File: config.mk
export PLATFORM = asap7
export DESIGN_NAME = piecewise_inverse_fixed_flat
export DESIGN_NICKNAME = d
export VERILOG_FILES = /design/src/rtl/piecewise_inverse_fixed_if.sv /design/src/rtl/piecewise_inverse_fixed.sv /design/src/flat_wrapper.sv
export SDC_FILE = /design/constraint.sdc
export NUM_CORES = 1
export LEC_CHECK = 0
export ABC_AREA = 1
export BUFFER_PORTS_ARGS = -buffer_cell BUFx2_ASAP7_75t_R
export CORE_MARGIN = 1
export CORE_UTILIZATION = 40
export CORNER = BC
export CTS_CLUSTER_SIZE = 10
export DETAILED_ROUTE_END_ITERATION = 16
export SKIP_CTS_REPAIR_TIMING = 1
export SYNTH_ARGS = -nofsm -noshare
export SYNTH_HDL_FRONTEND = slang
export SYNTH_SLANG_ARGS = --single-unit
File: constraint.sdc
# times in ps, capacitances in fF
create_clock -name clk -period 370 [get_ports clk]
set_input_delay 74 -clock clk [delete_from_list [all_inputs] [get_ports clk]]
set_output_delay 74 -clock clk [all_outputs]
set_load 0.5 [all_outputs]
File: src/rtl/piecewise_inverse_fixed_if.sv
// Request/response bundle for piecewise_inverse_fixed: target y plus two
// segment coefficient pairs in, two candidate abscissae with flags out.
interface piecewise_inverse_fixed_if #(parameter int WID = 16);
    logic           in_valid;
    logic           in_ready;
    logic [WID-1:0] y, a0, a1, a2, a3;
    logic           out_valid;
    logic           out_ready;
    logic [WID-1:0] x0, x1;
    logic           dz0, dz1, ovf0, ovf1;

    modport master (
        output in_valid, y, a0, a1, a2, a3, out_ready,
        input  in_ready, out_valid, x0, x1, dz0, dz1, ovf0, ovf1
    );
    modport slave (
        input  in_valid, y, a0, a1, a2, a3, out_ready,
        output in_ready, out_valid, x0, x1, dz0, dz1, ovf0, ovf1
    );
endinterface

File: src/rtl/piecewise_inverse_fixed.sv
// Inverse of the two-segment piecewise-linear map: x = (y - offset) / slope for
// both segments on one shared serial restoring divider. PIECEWISE_INV_SAT_EN
// selects saturating results on overflow / divide-by-zero (default: wrap / zero).
module piecewise_inverse_fixed #(
    parameter int WID   = 16,
    parameter int FBITS = 8
) (
    input  logic                     clk,
    input  logic                     rst,
    piecewise_inverse_fixed_if.slave bus
);
    localparam int NB = WID + FBITS + 1;
    localparam int CW = $clog2(NB + 1);
    localparam logic [NB-1:0]  QMAXP = NB'(2 ** (WID - 1) - 1);
    localparam logic [NB-1:0]  QMAXN = NB'(2 ** (WID - 1));
    localparam logic [WID-1:0] XMAX  = {1'b0, {(WID-1){1'b1}}};
    localparam logic [WID-1:0] XMIN  = {1'b1, {(WID-1){1'b0}}};

    typedef enum logic [2:0] {IDLE, SETUP0, DIV0, FIN0, SETUP1, DIV1, FIN1, DONE} state_t;
    state_t state;

    logic signed [WID-1:0] yr, a0r, a1r, a2r, a3r;
    logic [NB-1:0]  nmag, quo;
    logic [WID-1:0] dmag, rem;
    logic [CW-1:0]  cnt;
    logic           qneg, dzero;

    // Setup: pick the segment, widen by one bit so y - offset cannot wrap.
    logic signed [WID-1:0] dsel, osel;
    logic signed [WID:0]   num;
    logic signed [NB-1:0]  numsh;
    logic [NB-1:0]         nmag_n;
    logic [WID-1:0]        dmag_n;
    assign dsel   = (state == SETUP1) ? a2r : a0r;
    assign osel   = (state == SETUP1) ? a3r : a1r;
    assign num    = {yr[WID-1], yr} - {osel[WID-1], osel};
    assign numsh  = {num, {FBITS{1'b0}}};
    assign nmag_n = numsh[NB-1] ? -numsh : numsh;
    assign dmag_n = dsel[WID-1] ? -dsel : dsel;

    // One restoring step: the partial remainder always stays below dmag.
    logic [WID:0]   rsh;
    logic [WID-1:0] rdiff;
    logic           ge;
    assign rsh   = {rem, nmag[NB-1]};
    assign ge    = rsh >= {1'b0, dmag};
    assign rdiff = rsh[WID-1:0] - dmag;

    // Finish: low bits of the signed quotient are the wrapped result.
    logic [WID-1:0] qs, x_n;
    logic           ovf_n;
    assign qs    = qneg ? -quo[WID-1:0] : quo[WID-1:0];
    assign ovf_n = !dzero && (qneg ? (quo > QMAXN) : (quo > QMAXP));

    always_comb begin
        x_n = qs;
`ifdef PIECEWISE_INV_SAT_EN
        // With a zero divisor qneg reduces to the sign of num.
        if (dzero || ovf_n) x_n = qneg ? XMIN : XMAX;
`else
        if (dzero) x_n = '0;
`endif
    end

    always_ff @(posedge clk) begin
        if (rst) begin
            state         <= IDLE;
            bus.in_ready  <= 1'b1;
            bus.out_valid <= 1'b0;
            bus.x0        <= '0;
            bus.x1        <= '0;
            bus.dz0       <= 1'b0;
            bus.dz1       <= 1'b0;
            bus.ovf0      <= 1'b0;
            bus.ovf1      <= 1'b0;
            yr <= '0; a0r <= '0; a1r <= '0; a2r <= '0; a3r <= '0;
            nmag <= '0; quo <= '0; dmag <= '0; rem <= '0; cnt <= '0;
            qneg <= 1'b0; dzero <= 1'b0;
        end else begin
            case (state)
                IDLE: if (bus.in_valid) begin
                    yr  <= bus.y;
                    a0r <= bus.a0;
                    a1r <= bus.a1;
                    a2r <= bus.a2;
                    a3r <= bus.a3;
                    bus.in_ready <= 1'b0;
                    state <= SETUP0;
                end
                SETUP0, SETUP1: begin
                    nmag  <= nmag_n;
                    dmag  <= dmag_n;
                    qneg  <= numsh[NB-1] ^ dsel[WID-1];
                    dzero <= (dsel == '0);
                    rem   <= '0;
                    quo   <= '0;
                    cnt   <= '0;
                    state <= (state == SETUP0) ? DIV0 : DIV1;
                end
                DIV0, DIV1: begin
                    rem  <= ge ? rdiff : rsh[WID-1:0];
                    quo  <= {quo[NB-2:0], ge};
                    nmag <= {nmag[NB-2:0], 1'b0};
                    cnt  <= cnt + 1'b1;
                    if (cnt == CW'(NB - 1)) state <= (state == DIV0) ? FIN0 : FIN1;
                end
                FIN0: begin
                    bus.x0   <= x_n;
                    bus.dz0  <= dzero;
                    bus.ovf0 <= ovf_n;
                    state    <= SETUP1;
                end
                FIN1: begin
                    bus.x1        <= x_n;
                    bus.dz1       <= dzero;
                    bus.ovf1      <= ovf_n;
                    bus.out_valid <= 1'b1;
                    state         <= DONE;
                end
                DONE: if (bus.out_ready) begin
                    bus.out_valid <= 1'b0;
                    bus.in_ready  <= 1'b1;
                    state         <= IDLE;
                end
                default: state <= IDLE;
            endcase
        end
    end
endmodule

File: src/flat_wrapper.sv
// flat-port wrapper written by rule: the top's interface ports become plain ports
module piecewise_inverse_fixed_flat 
#(
    parameter int WID   = 16,
    parameter int FBITS = 8
)
  (clk, rst, bus_in_valid, bus_y, bus_a0, bus_a1, bus_a2, bus_a3, bus_out_ready, bus_in_ready, bus_out_valid, bus_x0, bus_x1, bus_dz0, bus_dz1, bus_ovf0, bus_ovf1);
  piecewise_inverse_fixed_if #(.WID(WID)) bus_i ();
  input  logic clk;
  input  logic rst;
  input wire logic [$bits(bus_i.in_valid)-1:0] bus_in_valid;
  input wire logic [$bits(bus_i.y)-1:0] bus_y;
  input wire logic [$bits(bus_i.a0)-1:0] bus_a0;
  input wire logic [$bits(bus_i.a1)-1:0] bus_a1;
  input wire logic [$bits(bus_i.a2)-1:0] bus_a2;
  input wire logic [$bits(bus_i.a3)-1:0] bus_a3;
  input wire logic [$bits(bus_i.out_ready)-1:0] bus_out_ready;
  output wire logic [$bits(bus_i.in_ready)-1:0] bus_in_ready;
  output wire logic [$bits(bus_i.out_valid)-1:0] bus_out_valid;
  output wire logic [$bits(bus_i.x0)-1:0] bus_x0;
  output wire logic [$bits(bus_i.x1)-1:0] bus_x1;
  output wire logic [$bits(bus_i.dz0)-1:0] bus_dz0;
  output wire logic [$bits(bus_i.dz1)-1:0] bus_dz1;
  output wire logic [$bits(bus_i.ovf0)-1:0] bus_ovf0;
  output wire logic [$bits(bus_i.ovf1)-1:0] bus_ovf1;
  assign bus_i.in_valid = bus_in_valid;
  assign bus_i.y = bus_y;
  assign bus_i.a0 = bus_a0;
  assign bus_i.a1 = bus_a1;
  assign bus_i.a2 = bus_a2;
  assign bus_i.a3 = bus_a3;
  assign bus_i.out_ready = bus_out_ready;
  assign bus_in_ready = bus_i.in_ready;
  assign bus_out_valid = bus_i.out_valid;
  assign bus_x0 = bus_i.x0;
  assign bus_x1 = bus_i.x1;
  assign bus_dz0 = bus_i.dz0;
  assign bus_dz1 = bus_i.dz1;
  assign bus_ovf0 = bus_i.ovf0;
  assign bus_ovf1 = bus_i.ovf1;
  piecewise_inverse_fixed #(.WID(WID), .FBITS(FBITS)) u_core (.clk(clk), .rst(rst), .bus(bus_i));
endmodule
File: asap7_excerpts/config.mk
# Excerpt of asap7/config.mk
# The design's config.mk overrides what is set with ?=.
export DONT_USE_CELLS          = *x1p*_ASAP7* *xp*_ASAP7*
export DONT_USE_CELLS          += SDF* ICG*
export PLACE_DENSITY ?= 0.60
export MIN_ROUTING_LAYER       ?= M2
export MIN_CLK_ROUTING_LAYER   ?= M4
export MAX_ROUTING_LAYER       ?= M7
File: asap7_excerpts/tech.lef
# Excerpt of asap7/lef/asap7_tech_1x_201209.lef
LAYER M2
  TYPE ROUTING ;
  DIRECTION HORIZONTAL ;
  WIDTH 0.018 ;
  PITCH 0.045 0.036 ;
END M2
LAYER M3
  TYPE ROUTING ;
  DIRECTION VERTICAL ;
  PITCH 0.036 ;
  WIDTH 0.018 ;
END M3
LAYER M4
  TYPE ROUTING ;
  DIRECTION HORIZONTAL ;
  PITCH 0.048 ;
  WIDTH 0.024 ;
END M4
LAYER M5
  TYPE ROUTING ;
  DIRECTION VERTICAL ;
  PITCH 0.048 ;
  WIDTH 0.024 ;
END M5
LAYER M6
  TYPE ROUTING ;
  DIRECTION HORIZONTAL ;
  PITCH 0.064 ;
  WIDTH 0.032 ;
END M6
LAYER M7
  TYPE ROUTING ;
  DIRECTION VERTICAL ;
  PITCH 0.064 ;
  WIDTH 0.032 ;
  TYPE ROUTING ;
  DIRECTION VERTICAL ;
END M7
# Excerpt of asap7/lef/asap7sc7p5t_28_R_1x_220121a.lef
SITE asap7sc7p5t
  CLASS CORE ;
  SIZE 0.054 BY 0.270 ;
END asap7sc7p5t
File: asap7_excerpts/setRC.tcl
# Excerpt of asap7/setRC.tcl
# Resistance in kohm and capacitance in fF, per um of wire. Final timing uses extracted values instead.
set_layer_rc -layer M2 -resistance 4.62311E-02 -capacitance 1.84542E-01
set_layer_rc -layer M3 -resistance 3.63251E-02 -capacitance 1.53955E-01
set_layer_rc -layer M4 -resistance 2.03083E-02 -capacitance 1.89434E-01
set_layer_rc -layer M5 -resistance 1.93005E-02 -capacitance 1.71593E-01
set_layer_rc -layer M6 -resistance 1.18619E-02 -capacitance 1.76146E-01
set_layer_rc -layer M7 -resistance 1.25311E-02 -capacitance 1.47030E-01
set_wire_rc -signal -resistance 3.23151E-02 -capacitance 1.73323E-01
set_wire_rc -clock -resistance 5.13971E-02 -capacitance 1.44549E-01
File: asap7_excerpts/cells.lib
/* Excerpt of the cell library that the flow read, with its values unchanged. Cells: for some kinds
   of gate, the type with the most total area after synthesis of run 1. Some cells of the worst
   setup path after layout of run 1 are included. Delay tables are given for some arcs of that path,
   cut to the rows and columns near its slews and loads. Units and nominal conditions, the same in
   each file, are given once. Other cells, attributes and tables are omitted. */
/* asap7/lib/NLDM/asap7sc7p5t_AO_RVT_FF_nldm_211120.lib.gz */
library (asap7sc7p5t_AO_RVT_FF_nldm_211120) {
  delay_model : table_lookup;
  capacitive_load_unit (1,ff);
  leakage_power_unit : "1pW";
  time_unit : "1ps";
  voltage_unit : "1V";
  nom_temperature : 0;
  nom_voltage : 0.77;
  operating_conditions (PVT_0P77V_0C) {
    process : 1;
    temperature : 0;
    voltage : 0.77;
  }
  lu_table_template (delay_template_7x7_x1) {
    variable_1 : input_net_transition;
    variable_2 : total_output_net_capacitance;
  }
  cell (AOI21x1_ASAP7_75t_R) {
    area : 0.11664;
    leakage_power () {
      value : 80.7926;
    }
    pin (Y) {
      direction : output;
      function : "(!A1 * !B) + (!A2 * !B)";
      max_capacitance : 23.04;
      timing () {
        related_pin : "A1";
        timing_sense : negative_unate;
        timing_type : combinational;
        cell_fall (delay_template_7x7_x1) {
          index_1 ("5, 10, 20, 40");
          index_2 ("1.44, 2.88, 5.76");
          values ( \
            "7.81533, 10.717, 16.4825", \
            "9.24866, 12.1756, 17.986", \
            "11.6772, 15.1407, 21.0177", \
            "14.7353, 19.315, 26.7816" \
          );
        }
      }
    }
    pin (A1) {
      direction : input;
      capacitance : 1.23979;
      rise_capacitance : 1.22328;
      fall_capacitance : 1.23979;
    }
    pin (A2) {
      direction : input;
      capacitance : 1.08977;
      rise_capacitance : 1.08884;
      fall_capacitance : 1.08977;
    }
    pin (B) {
      direction : input;
      capacitance : 1.24162;
      rise_capacitance : 1.24162;
      fall_capacitance : 1.23913;
    }
  }
}
/* asap7/lib/NLDM/asap7sc7p5t_INVBUF_RVT_FF_nldm_220122.lib.gz */
library (asap7sc7p5t_INVBUF_RVT_FF_nldm_211120) {
  lu_table_template (delay_template_7x7_x1) {
    variable_1 : input_net_transition;
    variable_2 : total_output_net_capacitance;
  }
  cell (INVx1_ASAP7_75t_R) {
    area : 0.04374;
    leakage_power () {
      value : 32.6162;
    }
    pin (Y) {
      direction : output;
      function : "!A";
      max_capacitance : 46.08;
    }
    pin (A) {
      direction : input;
      capacitance : 0.683716;
      rise_capacitance : 0.683678;
      fall_capacitance : 0.683716;
    }
  }
  cell (INVx2_ASAP7_75t_R) {
    area : 0.05832;
    pin (Y) {
      direction : output;
      function : "!A";
      max_capacitance : 92.16;
      timing () {
        related_pin : "A";
        timing_sense : negative_unate;
        timing_type : combinational;
        cell_fall (delay_template_7x7_x1) {
          index_1 ("10, 20");
          index_2 ("2.88, 5.76");
          values ( \
            "7.70026, 11.1566", \
            "9.84565, 14.151" \
          );
        }
      }
    }
    pin (A) {
      direction : input;
      capacitance : 1.32045;
      rise_capacitance : 1.31949;
      fall_capacitance : 1.32045;
    }
  }
}
/* asap7/lib/NLDM/asap7sc7p5t_OA_RVT_FF_nldm_211120.lib.gz */
library (asap7sc7p5t_OA_RVT_FF_nldm_211120) {
  lu_table_template (delay_template_7x7_x1) {
    variable_1 : input_net_transition;
    variable_2 : total_output_net_capacitance;
  }
  cell (OA211x2_ASAP7_75t_R) {
    area : 0.11664;
    leakage_power () {
      value : 109.87;
    }
    pin (Y) {
      direction : output;
      function : "(A1 * B * C) + (A2 * B * C)";
      max_capacitance : 92.16;
    }
    pin (A1) {
      direction : input;
      capacitance : 0.541166;
      rise_capacitance : 0.536639;
      fall_capacitance : 0.541166;
    }
    pin (A2) {
      direction : input;
      capacitance : 0.570419;
      rise_capacitance : 0.570067;
      fall_capacitance : 0.570419;
    }
    pin (B) {
      direction : input;
      capacitance : 0.437017;
      rise_capacitance : 0.437017;
      fall_capacitance : 0.430291;
    }
    pin (C) {
      direction : input;
      capacitance : 0.447261;
      rise_capacitance : 0.447261;
      fall_capacitance : 0.439142;
    }
  }
  cell (OA21x2_ASAP7_75t_R) {
    area : 0.10206;
    pin (Y) {
      direction : output;
      function : "(A1 * B) + (A2 * B)";
      max_capacitance : 92.16;
      timing () {
        related_pin : "A1";
        timing_sense : positive_unate;
        timing_type : combinational;
        cell_fall (delay_template_7x7_x1) {
          index_1 ("20, 40");
          index_2 ("1.44, 2.88");
          values ( \
            "20.2547, 22.7275", \
            "23.7309, 26.284" \
          );
        }
      }
    }
    pin (A1) {
      direction : input;
      capacitance : 0.618357;
      rise_capacitance : 0.61012;
      fall_capacitance : 0.618357;
    }
    pin (A2) {
      direction : input;
      capacitance : 0.64849;
      rise_capacitance : 0.64849;
      fall_capacitance : 0.648421;
    }
    pin (B) {
      direction : input;
      capacitance : 0.636321;
      rise_capacitance : 0.636321;
      fall_capacitance : 0.629252;
    }
  }
}
/* asap7/lib/NLDM/asap7sc7p5t_SIMPLE_RVT_FF_nldm_211120.lib.gz */
library (asap7sc7p5t_SIMPLE_RVT_FF_nldm_250407) {
  lu_table_template (delay_template_7x7) {
    variable_1 : input_net_transition;
    variable_2 : total_output_net_capacitance;
  }
  cell (NAND2x1_ASAP7_75t_R) {
    area : 0.08748;
    cell_leakage_power : 73.0228;
    leakage_power () {
      value : 73.0228;
    }
    pin (Y) {
      direction : output;
      function : "(!A) + (!B)";
      max_capacitance : 46.08;
      timing () {
        related_pin : "B";
        timing_sense : negative_unate;
        timing_type : combinational;
        cell_fall (delay_template_7x7) {
          index_1 ("5, 10");
          index_2 ("0.72, 1.44");
          values ( \
            "5.07962, 6.60964", \
            "6.2146, 8.04685" \
          );
        }
      }
    }
    pin (A) {
      direction : input;
      capacitance : 1.07898;
      rise_capacitance : 1.07898;
      fall_capacitance : 1.04531;
    }
    pin (B) {
      direction : input;
      capacitance : 1.08055;
      rise_capacitance : 1.07894;
      fall_capacitance : 1.08055;
    }
  }
  cell (NOR2x2_ASAP7_75t_R) {
    area : 0.1458;
    pin (Y) {
      direction : output;
      function : "(!A * !B)";
      max_capacitance : 92.16;
      timing () {
        related_pin : "B";
        timing_sense : negative_unate;
        timing_type : combinational;
        cell_fall (delay_template_7x7) {
          index_1 ("20, 40");
          index_2 ("5.76, 11.52, 23.04");
          values ( \
            "15.7468, 22.679, 36.2024", \
            "20.1329, 28.7236, 42.6161" \
          );
        }
      }
    }
    pin (A) {
      direction : input;
      capacitance : 2.10831;
      rise_capacitance : 2.03878;
      fall_capacitance : 2.10831;
    }
    pin (B) {
      direction : input;
      capacitance : 2.22658;
      rise_capacitance : 2.22658;
      fall_capacitance : 2.22236;
    }
  }
  cell (XOR2x2_ASAP7_75t_R) {
    area : 0.16038;
    pin (Y) {
      direction : output;
      function : "(A * !B) + (!A * B)";
      max_capacitance : 92.16;
      timing () {
        related_pin : "A";
        timing_sense : non_unate;
        timing_type : combinational;
        cell_rise (delay_template_7x7) {
          index_1 ("5, 10");
          index_2 ("1.44, 2.88");
          values ( \
            "23.4709, 26.0977", \
            "24.9618, 27.5928" \
          );
        }
      }
    }
    pin (A) {
      direction : input;
      capacitance : 0.995826;
      rise_capacitance : 0.918719;
      fall_capacitance : 0.995826;
    }
    pin (B) {
      direction : input;
      capacitance : 1.08174;
      rise_capacitance : 1.08174;
      fall_capacitance : 1.0752;
    }
  }
}
/* asap7/lib/NLDM/asap7sc7p5t_SEQ_RVT_FF_nldm_220123.lib */
library (asap7sc7p5t_SEQ_RVT_FF_nldm_220123) {
  cell (DFFHQNx1_ASAP7_75t_R) {
    area : 0.2916;
    leakage_power () {
      value : 150.698;
    }
    pin (QN) {
      direction : output;
      function : "IQN";
      max_capacitance : 46.08;
    }
    pin (CLK) {
      direction : input;
      capacitance : 0.52201;
      rise_capacitance : 0.517449;
      fall_capacitance : 0.52201;
    }
    pin (D) {
      direction : input;
      capacitance : 0.62135;
      rise_capacitance : 0.62135;
      fall_capacitance : 0.619256;
    }
    ff (IQN,IQNN) {
      clocked_on : "CLK";
      next_state : "!D";
    }
  }
}
== Word-level counts from Yosys, hierarchy flattened ==
Cells that the tools add are included.

* Output and inout port bits: 38
* Register bits after elaboration: 210

* Equality and inequality tests: 11
* Bitwise gates (word level): 1
* $lt $le $gt $ge: 3
* $add $sub $neg: 6
* Mux-type cells: 23
* Reduce and logical (&&, ||, !) cells: 13

{| class="wikitable"
|+ Operators with widths
! operator !! number
|-
| $pmux W25 S2 || 2
|-
| $mux W16 || 6
|-
| $neg A16 Y16 || 2
|-
| $pmux W16 S2 || 1
|-
| $gt A25 B15 Y1 const B || 1
|-
| $gt A25 B16 Y1 const B || 1
|-
| $mux W25 || 1
|-
| $neg A25 Y25 || 1
|-
| $pmux W3 S6 || 1
|-
| $ge A17 B16 Y1 || 1
|-
| $sub A16 B16 Y17 || 1
|-
| $logic_not A16 Y1 || 1
|-
| $sub A16 B16 Y16 || 1
|-
| $mux W3 || 5
|-
| $eq A3 B3 Y1 const B || 4
|-
| $pmux W5 S2 || 1
|-
| $eq A3 B2 Y1 const B || 2
|-
| $reduce_and A3 Y1 || 2
|-
| $reduce_bool A2 Y1 || 3
|-
| $add A5 B1 Y5 const B || 1
|-
| $eq A5 B5 Y1 const B || 1
|-
| $mux W1 || 4
|-
| $ne A2 B2 Y1 const B || 2
|-
| $pmux W1 S2 || 2
|-
| other kinds (8) || 10
|}

== Logic depth before layout (Yosys ltp) ==
Gate-level depths: netlist of run 1.

* Depth in word-level cells: 6
* Depth in mapped cells: 20

== Least setup slack after synthesis of run 1 ==
No wires, ideal clock.

* Path type: register to register
* Start: reg u_core.state[0]
* End: reg u_core.nmag[10]
* Cell stages (with the launch flop): 20
* Setup slack: -33.4 ps
* Buffers on the path: 3
* Arrival time: 388.3 ps
* Setup time: 15.1 ps
* Data required time: 354.9 ps
* Cell sequence: DFFHQNx1 -> BUFx6f -> NAND2x2 -> NOR2x2 -> BUFx6f -> AND2x2 -> OAI21x1 -> NAND2x1 -> NOR2x1 -> AND2x2 -> AOI21x1 -> NAND2x1 -> AOI21x1 -> FAx1 -> BUFx2 -> INVx1 -> NAND2x1 -> XOR2x2 -> AND2x2 -> OA21x2

* Word-level cells in the longest chain between the ends: 6

{| class="wikitable"
|+ Ends and longest elaborated chain
! element !! line !! text
|-
| start, declared || piecewise_inverse_fixed.sv:20 || <nowiki>state_t state;</nowiki>
|-
| start signal, assigned || piecewise_inverse_fixed.sv:98 || <nowiki>state <= (state == SETUP0) ? DIV0 : DIV1;</nowiki>
|-
| start signal, assigned || piecewise_inverse_fixed.sv:105 || <nowiki>if (cnt == CW'(NB - 1)) state <= (state == DIV0) ? FIN0 : FIN1;</nowiki>
|-
| $eq A3 B3 Y1 || piecewise_inverse_fixed.sv:35, piecewise_inverse_fixed.sv:80 ||
|-
| $mux W16 || piecewise_inverse_fixed.sv:35 || <nowiki>assign osel = (state == SETUP1) ? a3r : a1r;</nowiki>
|-
| $sub A16 B16 Y17 || piecewise_inverse_fixed.sv:36 || <nowiki>assign num = {yr[WID-1], yr} - {osel[WID-1], osel};</nowiki>
|-
| $neg A25 Y25 || piecewise_inverse_fixed.sv:38 || <nowiki>assign nmag_n = numsh[NB-1] ? -numsh : numsh;</nowiki>
|-
| $mux W25 || piecewise_inverse_fixed.sv:38 ||
|-
| $pmux W25 S2 || piecewise_inverse_fixed.sv:80 || <nowiki>case (state)</nowiki>
|-
| end signal, assigned || piecewise_inverse_fixed.sv:91 || <nowiki>nmag <= nmag_n;</nowiki>
|-
| end signal, assigned || piecewise_inverse_fixed.sv:103 || <nowiki>nmag <= {nmag[NB-2:0], 1'b0};</nowiki>
|-
| end, declared || piecewise_inverse_fixed.sv:23 || <nowiki>logic [NB-1:0] nmag, quo;</nowiki>
|}

Several ways; a longest one is shown, not always the timed one.
A chain may end at the register's enable or synchronous reset.

== Worst setup path after layout of run 1 ==
* Start: reg u_core.state[0]
* End: reg u_core.nmag[17]

Same word-level chain as after synthesis.

== Use of the excerpt's cells after synthesis of run 1 ==
{| class="wikitable"
|+ Instances and area
! library cell !! number !! total area (um2)
|-
| DFFHQNx1 || 202 || 58.903
|-
| NAND2x1 || 197 || 17.234
|-
| AOI21x1 || 104 || 12.131
|-
| OA211x2 || 91 || 10.614
|-
| INVx1 || 194 || 8.486
|-
| OA21x2 || 71 || 7.246
|-
| XOR2x2 || 37 || 5.934
|-
| NOR2x2 || 7 || 1.021
|-
| INVx2 || 2 || 0.117
|-
| types not in the excerpt (28) || 601 || 61.644
|-
| all cells || 1506 || 183.329
|}

== Cell delays on the worst setup path of the routed design of run 1 ==
Loads are pin plus wire capacitance. Wire resistance can move a delay away from a plain table lookup.

* Path type: register to register
* Clock arrival at the launching flip-flop: 70.3 ps

{| class="wikitable"
|+ Arc by arc
! library cell !! timing arc !! edges !! wire delay to the input (ps) !! slew at the input (ps) !! load capacitance (fF) !! arc delay (ps) !! arrival at the output (ps)
|-
| DFFHQNx2 || CLK to QN || rise to fall || 0.0 || 9.5 || 4.37 || 48.5 || 118.7
|-
| NAND2x2 || A to Y || fall to rise || 0.6 || 26.3 || 7.25 || 22.6 || 141.9
|-
| NOR2x2 || B to Y || rise to fall || 0.4 || 30.2 || 8.63 || 21.1 || 163.4
|-
| NAND2x1 || A to Y || fall to rise || 0.5 || 31.4 || 1.99 || 19.2 || 183.0
|-
| AOI21x1 || A1 to Y || rise to fall || 0.3 || 21.9 || 3.08 || 15.9 || 199.2
|-
| FAx1 || B to CON || fall to rise || 0.3 || 21.0 || 1.63 || 24.4 || 223.9
|-
| INVx1 || A to Y || rise to fall || 0.1 || 42.6 || 2.57 || 17.7 || 241.7
|-
| AOI21x1 || B to Y || fall to rise || 0.4 || 22.8 || 1.31 || 13.9 || 255.9
|-
| AOI21x1 || A1 to Y || rise to fall || 0.1 || 16.4 || 3.47 || 15.2 || 271.2
|-
| XOR2x2 || B to Y || fall to rise || 0.2 || 21.5 || 2.41 || 30.3 || 301.7
|-
| INVx2 || A to Y || rise to fall || 0.4 || 12.3 || 3.08 || 8.3 || 310.4
|-
| NAND2x2 || B to Y || fall to rise || 0.3 || 10.8 || 2.82 || 10.1 || 320.9
|-
| NOR2x2 || A to Y || rise to fall || 0.2 || 16.1 || 4.10 || 13.4 || 334.5
|-
| NAND3x2 || C to Y || fall to rise || 0.4 || 16.3 || 4.04 || 18.5 || 353.3
|-
| BUFx3 || A to Y || rise to rise || 0.1 || 23.1 || 1.17 || 16.0 || 369.5
|-
| NAND2x1 || B to Y || rise to fall || 0.1 || 6.3 || 1.06 || 6.1 || 375.7
|-
| XOR2x2 || A to Y || fall to rise || 0.0 || 9.1 || 1.15 || 24.1 || 399.9
|-
| NOR2x1 || B to Y || rise to fall || 0.1 || 8.1 || 0.65 || 6.4 || 406.4
|-
| OA21x2 || A1 to Y || fall to fall || 0.0 || 24.1 || 0.67 || 19.6 || 426.0
|}

* Arrival time: 426.1 ps
* Data required time: 429.1 ps
* Setup slack: 3.1 ps

==> qor.txt, run 1 <==
root buf cell = BUFx8
Initial DRT Pass Iterations = 4
antenna fix cells = 0
Top-Level Pins = 122
WP data arrival = 426 ps
total length of routed M3 wires = 1680 um
final critical-path required period = 367 ps
combined area of all synthesized cells = 183 um^2
internal power contribution = 3.85 mW
Static Leakage = 136 nW
Pwr Density = 33200 nW/um^2
post-route M2 wirelength = 1610 um
dominant cell by count in the synthesized netlist = DFFHQNx1
average via count per standard cell = 7.03
Crit. End Element = register
clock tree skew after final layout = 11.4 ps
class of the most critical setup path = reg -> reg
number of distinct library cell variants in the gate-level netlist after synthesis = 37
required arrival time at the worst endpoint = 429 ps
slew at the pin closest to its max-slew limit = 182 ps
DIE WIDTH = 23.4 um
via count of the first global-routing pass = 11576
Critical Path Source = u_core.state[0]$_SDFFE_PP0P_
# fillers = 2294
ys flop type = DFFHQNx1
Reg clk slew, reported paths = 10 ps
post-detailed-route wirelength per cell = 1.99 um
area of the core = 449 um^2
fraction of the yosys area taken by sequential cells = 0.321
TritonCTS clock tree = done
ANT nets after route = 0
unrepaired setup endpoints after global routing = yes
die area = 548 um^2
Synth top area share = 0.321
Num Clock Sinks = 202
Max Clock Freq = 2.73 GHz
total clock buffers created by CTS = 24
count of standard-cell rows = 78
setup slack after placement = 2.50 ps
Final Hold Fails = 0
ratio of cells with drive above 1 in the final layout = 0.344
outcome = finished clean
number of buffers added on ports = 121
proportion of power drawn by the clock network = 0.134
Switching Fraction = 0.436
starting density of the core = 0.408
number of warnings printed during yosys synthesis = 1
Crit Reg-Reg Startpoint = u_core.state[0]$_SDFFE_PP0P_
worst hold path class = in -> reg
number of DRC markers in iteration 0 = 267
Async S/R FF share, synth = 0
top layer reached by signal wires = M5
most used standard cells in the synthesized netlist = 202 x DFFHQNx1, 197 x NAND2x1, 194 x INVx1
top area cells in the synthesized netlist = DFFHQNx1 32%, NAND2x1 9.4%, AOI21x1 6.6%
startpoint class of the critical path = register
Max Fanout on Critical Path = 8
synthesized instance count = 1506
relative contribution of sequential cells to total power = 0.212
via count = 12605
number of H-tree levels = 1
GPL Wtd Cong = 0.554
total length of routed M4 wires = 194 um
max capacitance violation total = 0
count of final setup violators = 0
post-route clock period utilization = 0.992
part of the total power dissipated in combinational logic = 0.654
DRT Wirelength = 3570 um
switching power of the nets = 2.98 mW
nets@finish = 1724
largest net degree at the start of global routing = 73
flip-flop and latch count after synthesis = 202
max-slew headroom at the worst pin = 0.430
synthesized netlist net count = 1594
maximum ir drop on the vdd rail = 17.5 mV
syn avg cell area = 0.122 um^2
final number of max-transition violations = 0
dpl hpwl = 2660 um
global-route wire length before repair = 5760 um
clock tree buffer depth = 3
setup slack of the critical path after layout = 3.07 ps
chip height = 23.4 um
Hold Crit Start = bus_a2[4]
Final Hold Slack = 20.8 ps
residual DRC count = 0
total routing resource utilization after global routing = 0.0769
post-synthesis to final-layout area growth = 12.3%
cell type with the highest aggregate area in the netlist = DFFHQNx1
insertion delay to the later sink of the worst-skew pair = 74 ps
total overflow reported by the global router = 0
[registers in the layout, summed over array words and instances, names as in the netlist]
signal                flops
u_core.bus.dz1            1
u_core.bus.dz0            1
u_core.bus.x0            16
u_core.bus.ovf1           1
u_core.bus.in_ready       1
u_core.rem               16
u_core.qneg               1
u_core.cnt                5
u_core.dmag              16
u_core.a3r               16
u_core.a2r               16
u_core.bus.out_valid      1
u_core.bus.x1            16
u_core.nmag              17
u_core.a1r               16
u_core.yr                16
u_core.quo               25
u_core.dzero              1
u_core.a0r               16
u_core.bus.ovf0           1
u_core.state              3
[cells by family (layout without fill, tap and decap cells)]
family,Yosys count,after routing,share of synthesized area
AOI/OAI and AO/OA,493,493,0.299
buffers and inverters,285,415,0.0841
DFF,202,202,0.321
adders and majority gates,11,11,0.00946
and+or+nand+nor,456,456,0.234
xor gates and xnor gates,59,59,0.0517
[metal layers]
metal  vias to the layer above  global-route usage
M1                        5243                   -
M2                        6910               0.194
M3                         379               0.149
M4                          73              0.0164
M5                           0              0.0151
M6                           0                   0
M7                           -                   0
[critical path, cell delays in order (launching register included)]
cell	delay, ps
DFFHQNx2	48
NAND2x2	23
NOR2x2	21
NAND2x1	19
AOI21x1	16
FAx1	24
INVx1	18
AOI21x1	14
AOI21x1	15
XOR2x2	30
INVx2	8
NAND2x2	10
NOR2x2	13
NAND3x2	19
BUFx3	16
NAND2x1	6
XOR2x2	24
NOR2x1	6
OA21x2	20
[cells in the final DEF, fill, tap and decap left out, types with 11 or more instances in the layout]
cell type	count
XOR2x2	37
INVx1	190
BUFx16f	21
BUFx6f	11
BUFx2	121
AO32x1	30
AND3x1	23
DFFHQNx1	199
XNOR2x2	21
AO21x1	85
OAI21x1	91
OR3x1	16
NOR2x1	90
AND2x2	75
OA21x2	71
OA211x2	91
NAND2x1	194
NOR3x1	14
AOI21x1	104
BUFx3	57
[through the flow]
stage	TNS (ps)	power, mW	area, um^2	utilization	std cells
floorplan	-0.832	5.33	183	-	1506
global placement	0	5.81	195	0.435	1745
detailed placement	0	5.83	195	0.435	1745
CTS	0	6.75	203	0.453	1771
global route	-85.8	7.10	206	0.458	1792
finish	0	6.83	206	0.458	1792
[power by group through the flow]
| stage | Clock, mW | Sequential [mW] | Combinational (mW) |
|---|---|---|---|
| floorplan | 0 | 1.43 | 3.91 |
| global placement | 0 | 1.47 | 4.34 |
| detailed placement | 0 | 1.47 | 4.36 |
| CTS | 0.927 | 1.45 | 4.37 |
| global route | 0.956 | 1.46 | 4.68 |
| finish | 0.913 | 1.45 | 4.47 |
[worst paths after layout]
| path | end | slack [ps] | depth (start not counted) |
|---|---|---|---|
| setup / recovery | u_core.nmag[17]$_SDFFE_PP0P_ | 3 | 18 |
| hold reg to reg | u_core.nmag[23]$_SDFFE_PP0P_ | 40 | 2 |
| setup reg to reg | u_core.nmag[17]$_SDFFE_PP0P_ | 3 | 18 |
| hold / removal | u_core.a2r[4]$_SDFFE_PP0P_ | 21 | 2 |
[layout make-up]
type / count / area [um^2] / area share
Tap cell: 156 / 4.55 / 0.0221
Timing Repair Buffer: 193 / 16.3 / 0.0793
Multi-Input combinational cell: 1019 / 109 / 0.531
Sequential cell: 202 / 58.9 / 0.286
Inverter: 196 / 8.70 / 0.0423
Clock inverter: 2 / 0.700 / 0.00340
Clock buffer: 24 / 7.26 / 0.0353
(Power assumes the default switching activity.)
==> inputs of run 2 (changes only) <==
==> constraint.sdc (replaced) <==
# times in ps, capacitances in fF
create_clock -name clk -period 400 [get_ports clk]
set_input_delay 80 -clock clk [delete_from_list [all_inputs] [get_ports clk]]
set_output_delay 80 -clock clk [all_outputs]
set_load 0.5 [all_outputs]
==> qor.txt, run 2 (same netlist as run 1, synthesis figures left out) <==
Largest regs = u_core.quo x25, u_core.nmag x17
Initial DRT Pass Iterations = 4
maximum ir drop on the vdd rail = 10.6 mV
Num Clock Sinks = 202
max-slew headroom at the worst pin = 0.536
Top-Level Pins = 122
total overflow reported by the global router = 0
unrepaired setup endpoints after global routing = yes
residual DRC count = 0
number of DRC markers in iteration 0 = 303
Tot Pwr = 5.96 mW
insertion delay to the later sink of the worst-skew pair = 73 ps
DIE WIDTH = 23.4 um
DRT Wirelength = 3520 um
starting density of the core = 0.408
total clock buffers created by CTS = 24
largest net degree at the start of global routing = 49
max capacitance violation total = 0
dpl hpwl = 2690 um
final critical-path required period = 387 ps
clock tree skew after final layout = 9.94 ps
Max Clock Freq = 2.58 GHz
number of H-tree levels = 1
post-detailed-route wirelength per cell = 1.99 um
required arrival time at the worst endpoint = 451 ps
most flop-heavy register = u_core.quo
count of standard-cell rows = 78
antenna fix cells = 0
TritonCTS clock tree = done
Pwr Density = 29400 nW/um^2
slew at the pin closest to its max-slew limit = 149 ps
ANT nets after route = 0
Max Fanout on Critical Path = 26
post-route clock period utilization = 0.968
area of all sequential standard cells = 58.9 um^2
Reg clk slew, reported paths = 10 ps
# fillers = 2262
setup slack of the critical path after layout = 12.6 ps
total routing resource utilization after global routing = 0.0764
outcome = finished clean
startpoint class of the critical path = register
chip height = 23.4 um
ratio of cells with drive above 1 in the final layout = 0.330
root buf cell = BUFx8
post-synthesis to final-layout area growth = 10.5%
WP data arrival = 439 ps
number of buffers added on ports = 121
Crit. End Element = register
average via count per standard cell = 7.02
class of the most critical setup path = reg -> reg
count of final setup violators = 0
global-route wire length before repair = 5710 um
final number of max-transition violations = 0
clock tree buffer depth = 3
Static Leakage = 132 nW
area of the core = 449 um^2
top library cells by usage in the layout, fill and taps aside = 202 x DFFHQNx1, 196 x NAND2x1, 191 x INVx1, 121 x BUFx2, 104 x AOI21x1
setup slack after placement = 11.9 ps
via count = 12403
most common cell after layout, fill and taps aside = DFFHQNx1
total area of multi-input combinational cells = 109 um^2
worst hold path class = in -> reg
via count of the first global-routing pass = 11521
die area = 548 um^2
Final Hold Fails = 0
Largest register FFs = 25
nets@finish = 1699
GPL Wtd Cong = 0.543
## run 2: cell count changes in the layout (fill, tap and decap cells not counted), moves of 2 or more
cell	change
NAND2x2	-2
DFFHQNx1	+3
DFFHQNx2	-3
NAND2x1	+2
BUFx3	-18
BUFx6f	-3
## run 2: cell type report
| cell class | instances | area share |
|---|---|---|
| clock buffer | 24 | 0.0358 |
| clock inverter | 2 | 0.00345 |
| inverter | 196 | 0.0427 |
| multi-input combinational | 1019 | 0.539 |
| sequential | 202 | 0.291 |
| tap | 156 | 0.0224 |
| timing repair buffer | 168 | 0.0661 |
## run 2: final timing paths
path | startpoint | to | slack, ps | cells after the start
max | u_core.state[2]$_SDFFE_PP0P_ | u_core.nmag[19]$_SDFFE_PP0P_ | 13 | 17
min | bus_a0[2] | u_core.a0r[2]$_SDFFE_PP0P_ | 26 | 2
max reg2reg | u_core.state[2]$_SDFFE_PP0P_ | u_core.nmag[19]$_SDFFE_PP0P_ | 13 | 17
min reg2reg | u_core.nmag[22]$_SDFFE_PP0P_ | u_core.nmag[23]$_SDFFE_PP0P_ | 41 | 2
## run 2: critical path: stages, from the launching register on
cell and delay, ps:
DFFHQNx1 52, BUFx6f 26, OAI21x1 26, AOI21x1 19
FAx1 25, INVx1 18, AOI21x1 14, AOI21x1 13
XOR2x2 28, INVx1 10, NAND2x1 18, NOR2x2 16
NAND3x2 19, NOR2x2 14, NOR2x1 12, XNOR2x1 17
NAND2x1 9, AOI21x1 10
## run 2: through the flow
| step | util | instance area [um^2] | instances | hold slack [ps] | TNS, ps |
|---|---|---|---|---|---|
| after floorplan | - | 183 | 1506 | 44.1 | 0 |
| after global placement | 0.432 | 194 | 1736 | 45.2 | 0 |
| after detailed placement | 0.432 | 194 | 1736 | 45.3 | 0 |
| after CTS | 0.450 | 202 | 1762 | 21.8 | 0 |
| after global routing | 0.451 | 203 | 1767 | 22.8 | -1.64 |
| final | 0.451 | 203 | 1767 | 26.4 | 0 |
## run 2: metal layers
| metal | vias to the layer above | GRT usage | wire length (um) |
|---|---|---|---|
| M1 | 5193 | - | - |
| M2 | 6756 | 0.191 | 1590 |
| M3 | 384 | 0.148 | 1630 |
| M4 | 70 | 0.0174 | 202 |
| M5 | 0 | 0.0158 | 90 |
| M6 | 0 | 0 | 0 |
| M7 | - | 0 | 0 |
## run 2: power by group
group / switching [mW] / leakage [nW] / internal (mW) / total (mW)
combinational: 2.11 / 91.9 / 1.68 / 3.79
clock: 0.324 / 7.60 / 0.522 / 0.846
sequential: 0.194 / 32.9 / 1.13 / 1.32
total: 2.63 / 132 / 3.33 / 5.96
==> inputs of run 3 (changes only) <==
--- a/config.mk
+++ b/config.mk
@@ -5,7 +5,7 @@
 export SDC_FILE = /design/constraint.sdc
 export NUM_CORES = 1
 export LEC_CHECK = 0
-export ABC_AREA = 1
+export ABC_AREA = 0
 export BUFFER_PORTS_ARGS = -buffer_cell BUFx2_ASAP7_75t_R
 export CORE_MARGIN = 1
 export CORE_UTILIZATION = 40
==> qor.txt, run 3 <==
synthesized instance count = 1352
number of warnings printed during yosys synthesis = 1
worst hold path class = in -> reg
worst hold path stage count = 2
Async S/R FF share, synth = 0
Max stage delay on crit path = 52 ps
Largest register FFs = 25
starting density of the core = 0.408
top area cells in the synthesized netlist = DFFHQNx1 34%, OA211x2 9.5%, AO21x1 5.7%
kind of cell with the highest combined delay on the critical path = compound AO/OA/AOI/OAI gates
dpl hpwl = 2650 um
most flop-heavy register = u_core.quo
Initial DRT Pass Iterations = 4
Static Leakage = 130 nW
WP data arrival = 455 ps
largest net degree at the start of global routing = 53
crit path cell chain = BUFx6f > AND4x1 > AOI21x1 > AO221x2 > AO211x2 > AO21x1 > AND2x2 > OA21x2 > OA21x2 > MAJx2 > MAJx2 > FAx1 > BUFx8 > AO31x2 > XNOR2x2 > OA21x2 > NOR2x1
Crit. End Element = register
most common cell after layout, fill and taps aside = DFFHQNx1
nets@finish = 1535
Max Fanout on Critical Path = 17
Max Clock Freq = 2.52 GHz
number of non-filler instances in the completed layout = 1609
startpoint class of the critical path = register
post-synthesis to final-layout area growth = 9.47%
critical path's slowest cell = DFFHQNx2
setup slack on the worst flop-to-flop path = 3 ps
number of H-tree levels = 1
ANT nets after route = 0
residual DRC count = 0
ratio of cells with drive above 1 in the final layout = 0.438
root buf cell = BUFx4
worst reg-to-reg path cell count = 17
post-route M2 wirelength = 1600 um
required arrival time at the worst endpoint = 458 ps
Top-Level Pins = 122
clock tree buffer depth = 3
total routing resource utilization after global routing = 0.0806
Synth top area share = 0.339
most used standard cells in the synthesized netlist = 202 x DFFHQNx1, 141 x OA211x2, 114 x AO21x1
DIE WIDTH = 22.9 um
total length of routed M3 wires = 1710 um
flip-flop and latch count after synthesis = 202
final critical-path required period = 397 ps
via count = 12321
worst min-delay path endpoint = u_core.a3r[4]$_SDFFE_PP0P_
slew at the pin closest to its max-slew limit = 153 ps
GPL Wtd Cong = 0.551
Reg clk slew, reported paths = 12 ps
clock tree skew after final layout = 5.29 ps
total clock buffers created by CTS = 25
count of final setup violators = 0
unrepaired setup endpoints after global routing = yes
Pwr Density = 16900 nW/um^2
Final Hold Fails = 0
max-slew headroom at the worst pin = 0.521
cell type with the highest aggregate area in the netlist = DFFHQNx1
combined area of all synthesized cells = 174 um^2
antenna fix cells = 0
post-detailed-route wirelength per cell = 2.25 um
Largest regs = u_core.quo x25, u_core.nmag x17
post-route clock period utilization = 0.992
outcome = finished clean
endpoint of the lowest-slack register-to-register path = u_core.nmag[16]$_SDFFE_PP0P_
die area = 522 um^2
fraction of the yosys area taken by sequential cells = 0.339
TritonCTS clock tree = done
Num Clock Sinks = 202
global-route wire length before repair = 5670 um
final number of max-transition violations = 0
top library cells by usage in the layout, fill and taps aside = 200 x DFFHQNx1, 141 x OA211x2, 128 x BUFx2, 114 x AO21x1, 106 x INVx1
average via count per standard cell = 7.66
dominant cell by count in the synthesized netlist = DFFHQNx1
post-route cell area = 190 um^2
number of buffers added on ports = 121
total length of routed M4 wires = 241 um
chip height = 22.9 um
standard cell area after detailed placement = 184 um^2
ys flop type = DFFHQNx1
via count of the first global-routing pass = 11096
synthesized netlist net count = 1440
area of the core = 427 um^2
DRT Wirelength = 3620 um
Crit Reg-Reg Startpoint = u_core.state[1]$_SDFFE_PP0P_
number of distinct library cell variants in the gate-level netlist after synthesis = 43
post-placement cell count = 1566
total overflow reported by the global router = 0
syn avg cell area = 0.129 um^2
Hold Crit Start = bus_a3[4]
number of DRC markers in iteration 0 = 189
most repeated library cell on the critical path = OA21x2
max capacitance violation total = 0
maximum ir drop on the vdd rail = 3.46 mV
class of the most critical setup path = reg -> reg
insertion delay to the later sink of the worst-skew pair = 72 ps
Crit path buffers/inverters = 2
count of standard-cell rows = 76
[run 3: cell types whose count changed after synthesis, moves of 50 or more]
cell / change
OA211x2: +50
OAI21x1: -59
NAND2x1: -108
AOI21x1: -78
NOR2x1: -63
INVx1: -87
[run 3: kinds of logic (layout without fill, tap and decap cells)]
logic type,after synthesis,in the layout,share of synthesized area
adders and majority gates,24,24,0.0198
xor gates and xnor gates,72,72,0.0664
buffers and inverters,209,313,0.0705
AOI/OAI and AO/OA,437,437,0.291
DFF,202,202,0.339
and+or+nand+nor,408,409,0.214
[run 3: layer usage]
| metal | GRT usage | vias to the layer above | share of wire |
|---|---|---|---|
| M1 | - | 4970 | - |
| M2 | 0.202 | 6803 | 0.44 |
| M3 | 0.159 | 485 | 0.47 |
| M4 | 0.0189 | 63 | 0.067 |
| M5 | 0.0124 | 0 | 0.020 |
| M6 | 0 | 0 | 0 |
| M7 | 0 | - | 0 |
[run 3: worst register-to-register path, stage by stage (launching register included)]
cell,delay [ps]
DFFHQNx2,52
BUFx6f,23
AND4x1,26
AOI21x1,14
AO221x2,31
AO211x2,19
AO21x1,17
AND2x2,17
OA21x2,16
OA21x2,17
MAJx2,20
MAJx2,22
FAx1,16
BUFx8,26
AO31x2,20
XNOR2x2,24
OA21x2,17
NOR2x1,7
[run 3: worst max path at each step]
stage / start / endpoint / slack (ps) / depth (start not counted)
2_1_floorplan: u_core.state[1]$_SDFFE_PP0P_ / u_core.nmag[10]$_SDFFE_PP0P_ / -15 / 18
3_3_place_gp: u_core.state[1]$_SDFFE_PP0P_ / u_core.nmag[16]$_SDFFE_PP0P_ / 3 / 18
3_5_place_dp: u_core.state[1]$_SDFFE_PP0P_ / u_core.nmag[16]$_SDFFE_PP0P_ / 0.1 / 18
4_1_cts: u_core.state[0]$_SDFFE_PP0P_ / u_core.nmag[16]$_SDFFE_PP0P_ / -3 / 18
5_1_grt: u_core.state[1]$_SDFFE_PP0P_ / u_core.nmag[16]$_SDFFE_PP0P_ / -7 / 17
6_report: u_core.state[1]$_SDFFE_PP0P_ / u_core.nmag[16]$_SDFFE_PP0P_ / 3 / 17
[run 3: stage by stage]
step | TNS, ps | util | hold slack [ps] | setup slack [ps] | power, mW
after floorplan | -82.7 | - | 39.1 | -15.2 | 2.43
after global placement | 0 | 0.431 | 40.9 | 3.44 | 2.59
after detailed placement | 0 | 0.431 | 40.2 | 0.134 | 2.59
after CTS | -3.04 | 0.444 | 22.0 | -3.04 | 3.19
after global routing | -37.4 | 0.446 | 21.4 | -7.15 | 3.32
final | 0 | 0.446 | 27.4 | 3.21 | 3.21
[run 3: where the power goes]
| part | switching [mW] | internal, mW |
|---|---|---|
| registers | 0.0979 | 0.926 |
| clock network | 0.271 | 0.339 |
| logic | 0.747 | 0.831 |
[run 3: area by class of cell]
class,instances,area (um^2)
inverters,107,4.71
flip-flops and latches,202,58.9
fillers,2165,236
well taps,152,4.43
clock buffers,37,5.48
repair buffers,169,13.7
multi-input cells,942,103
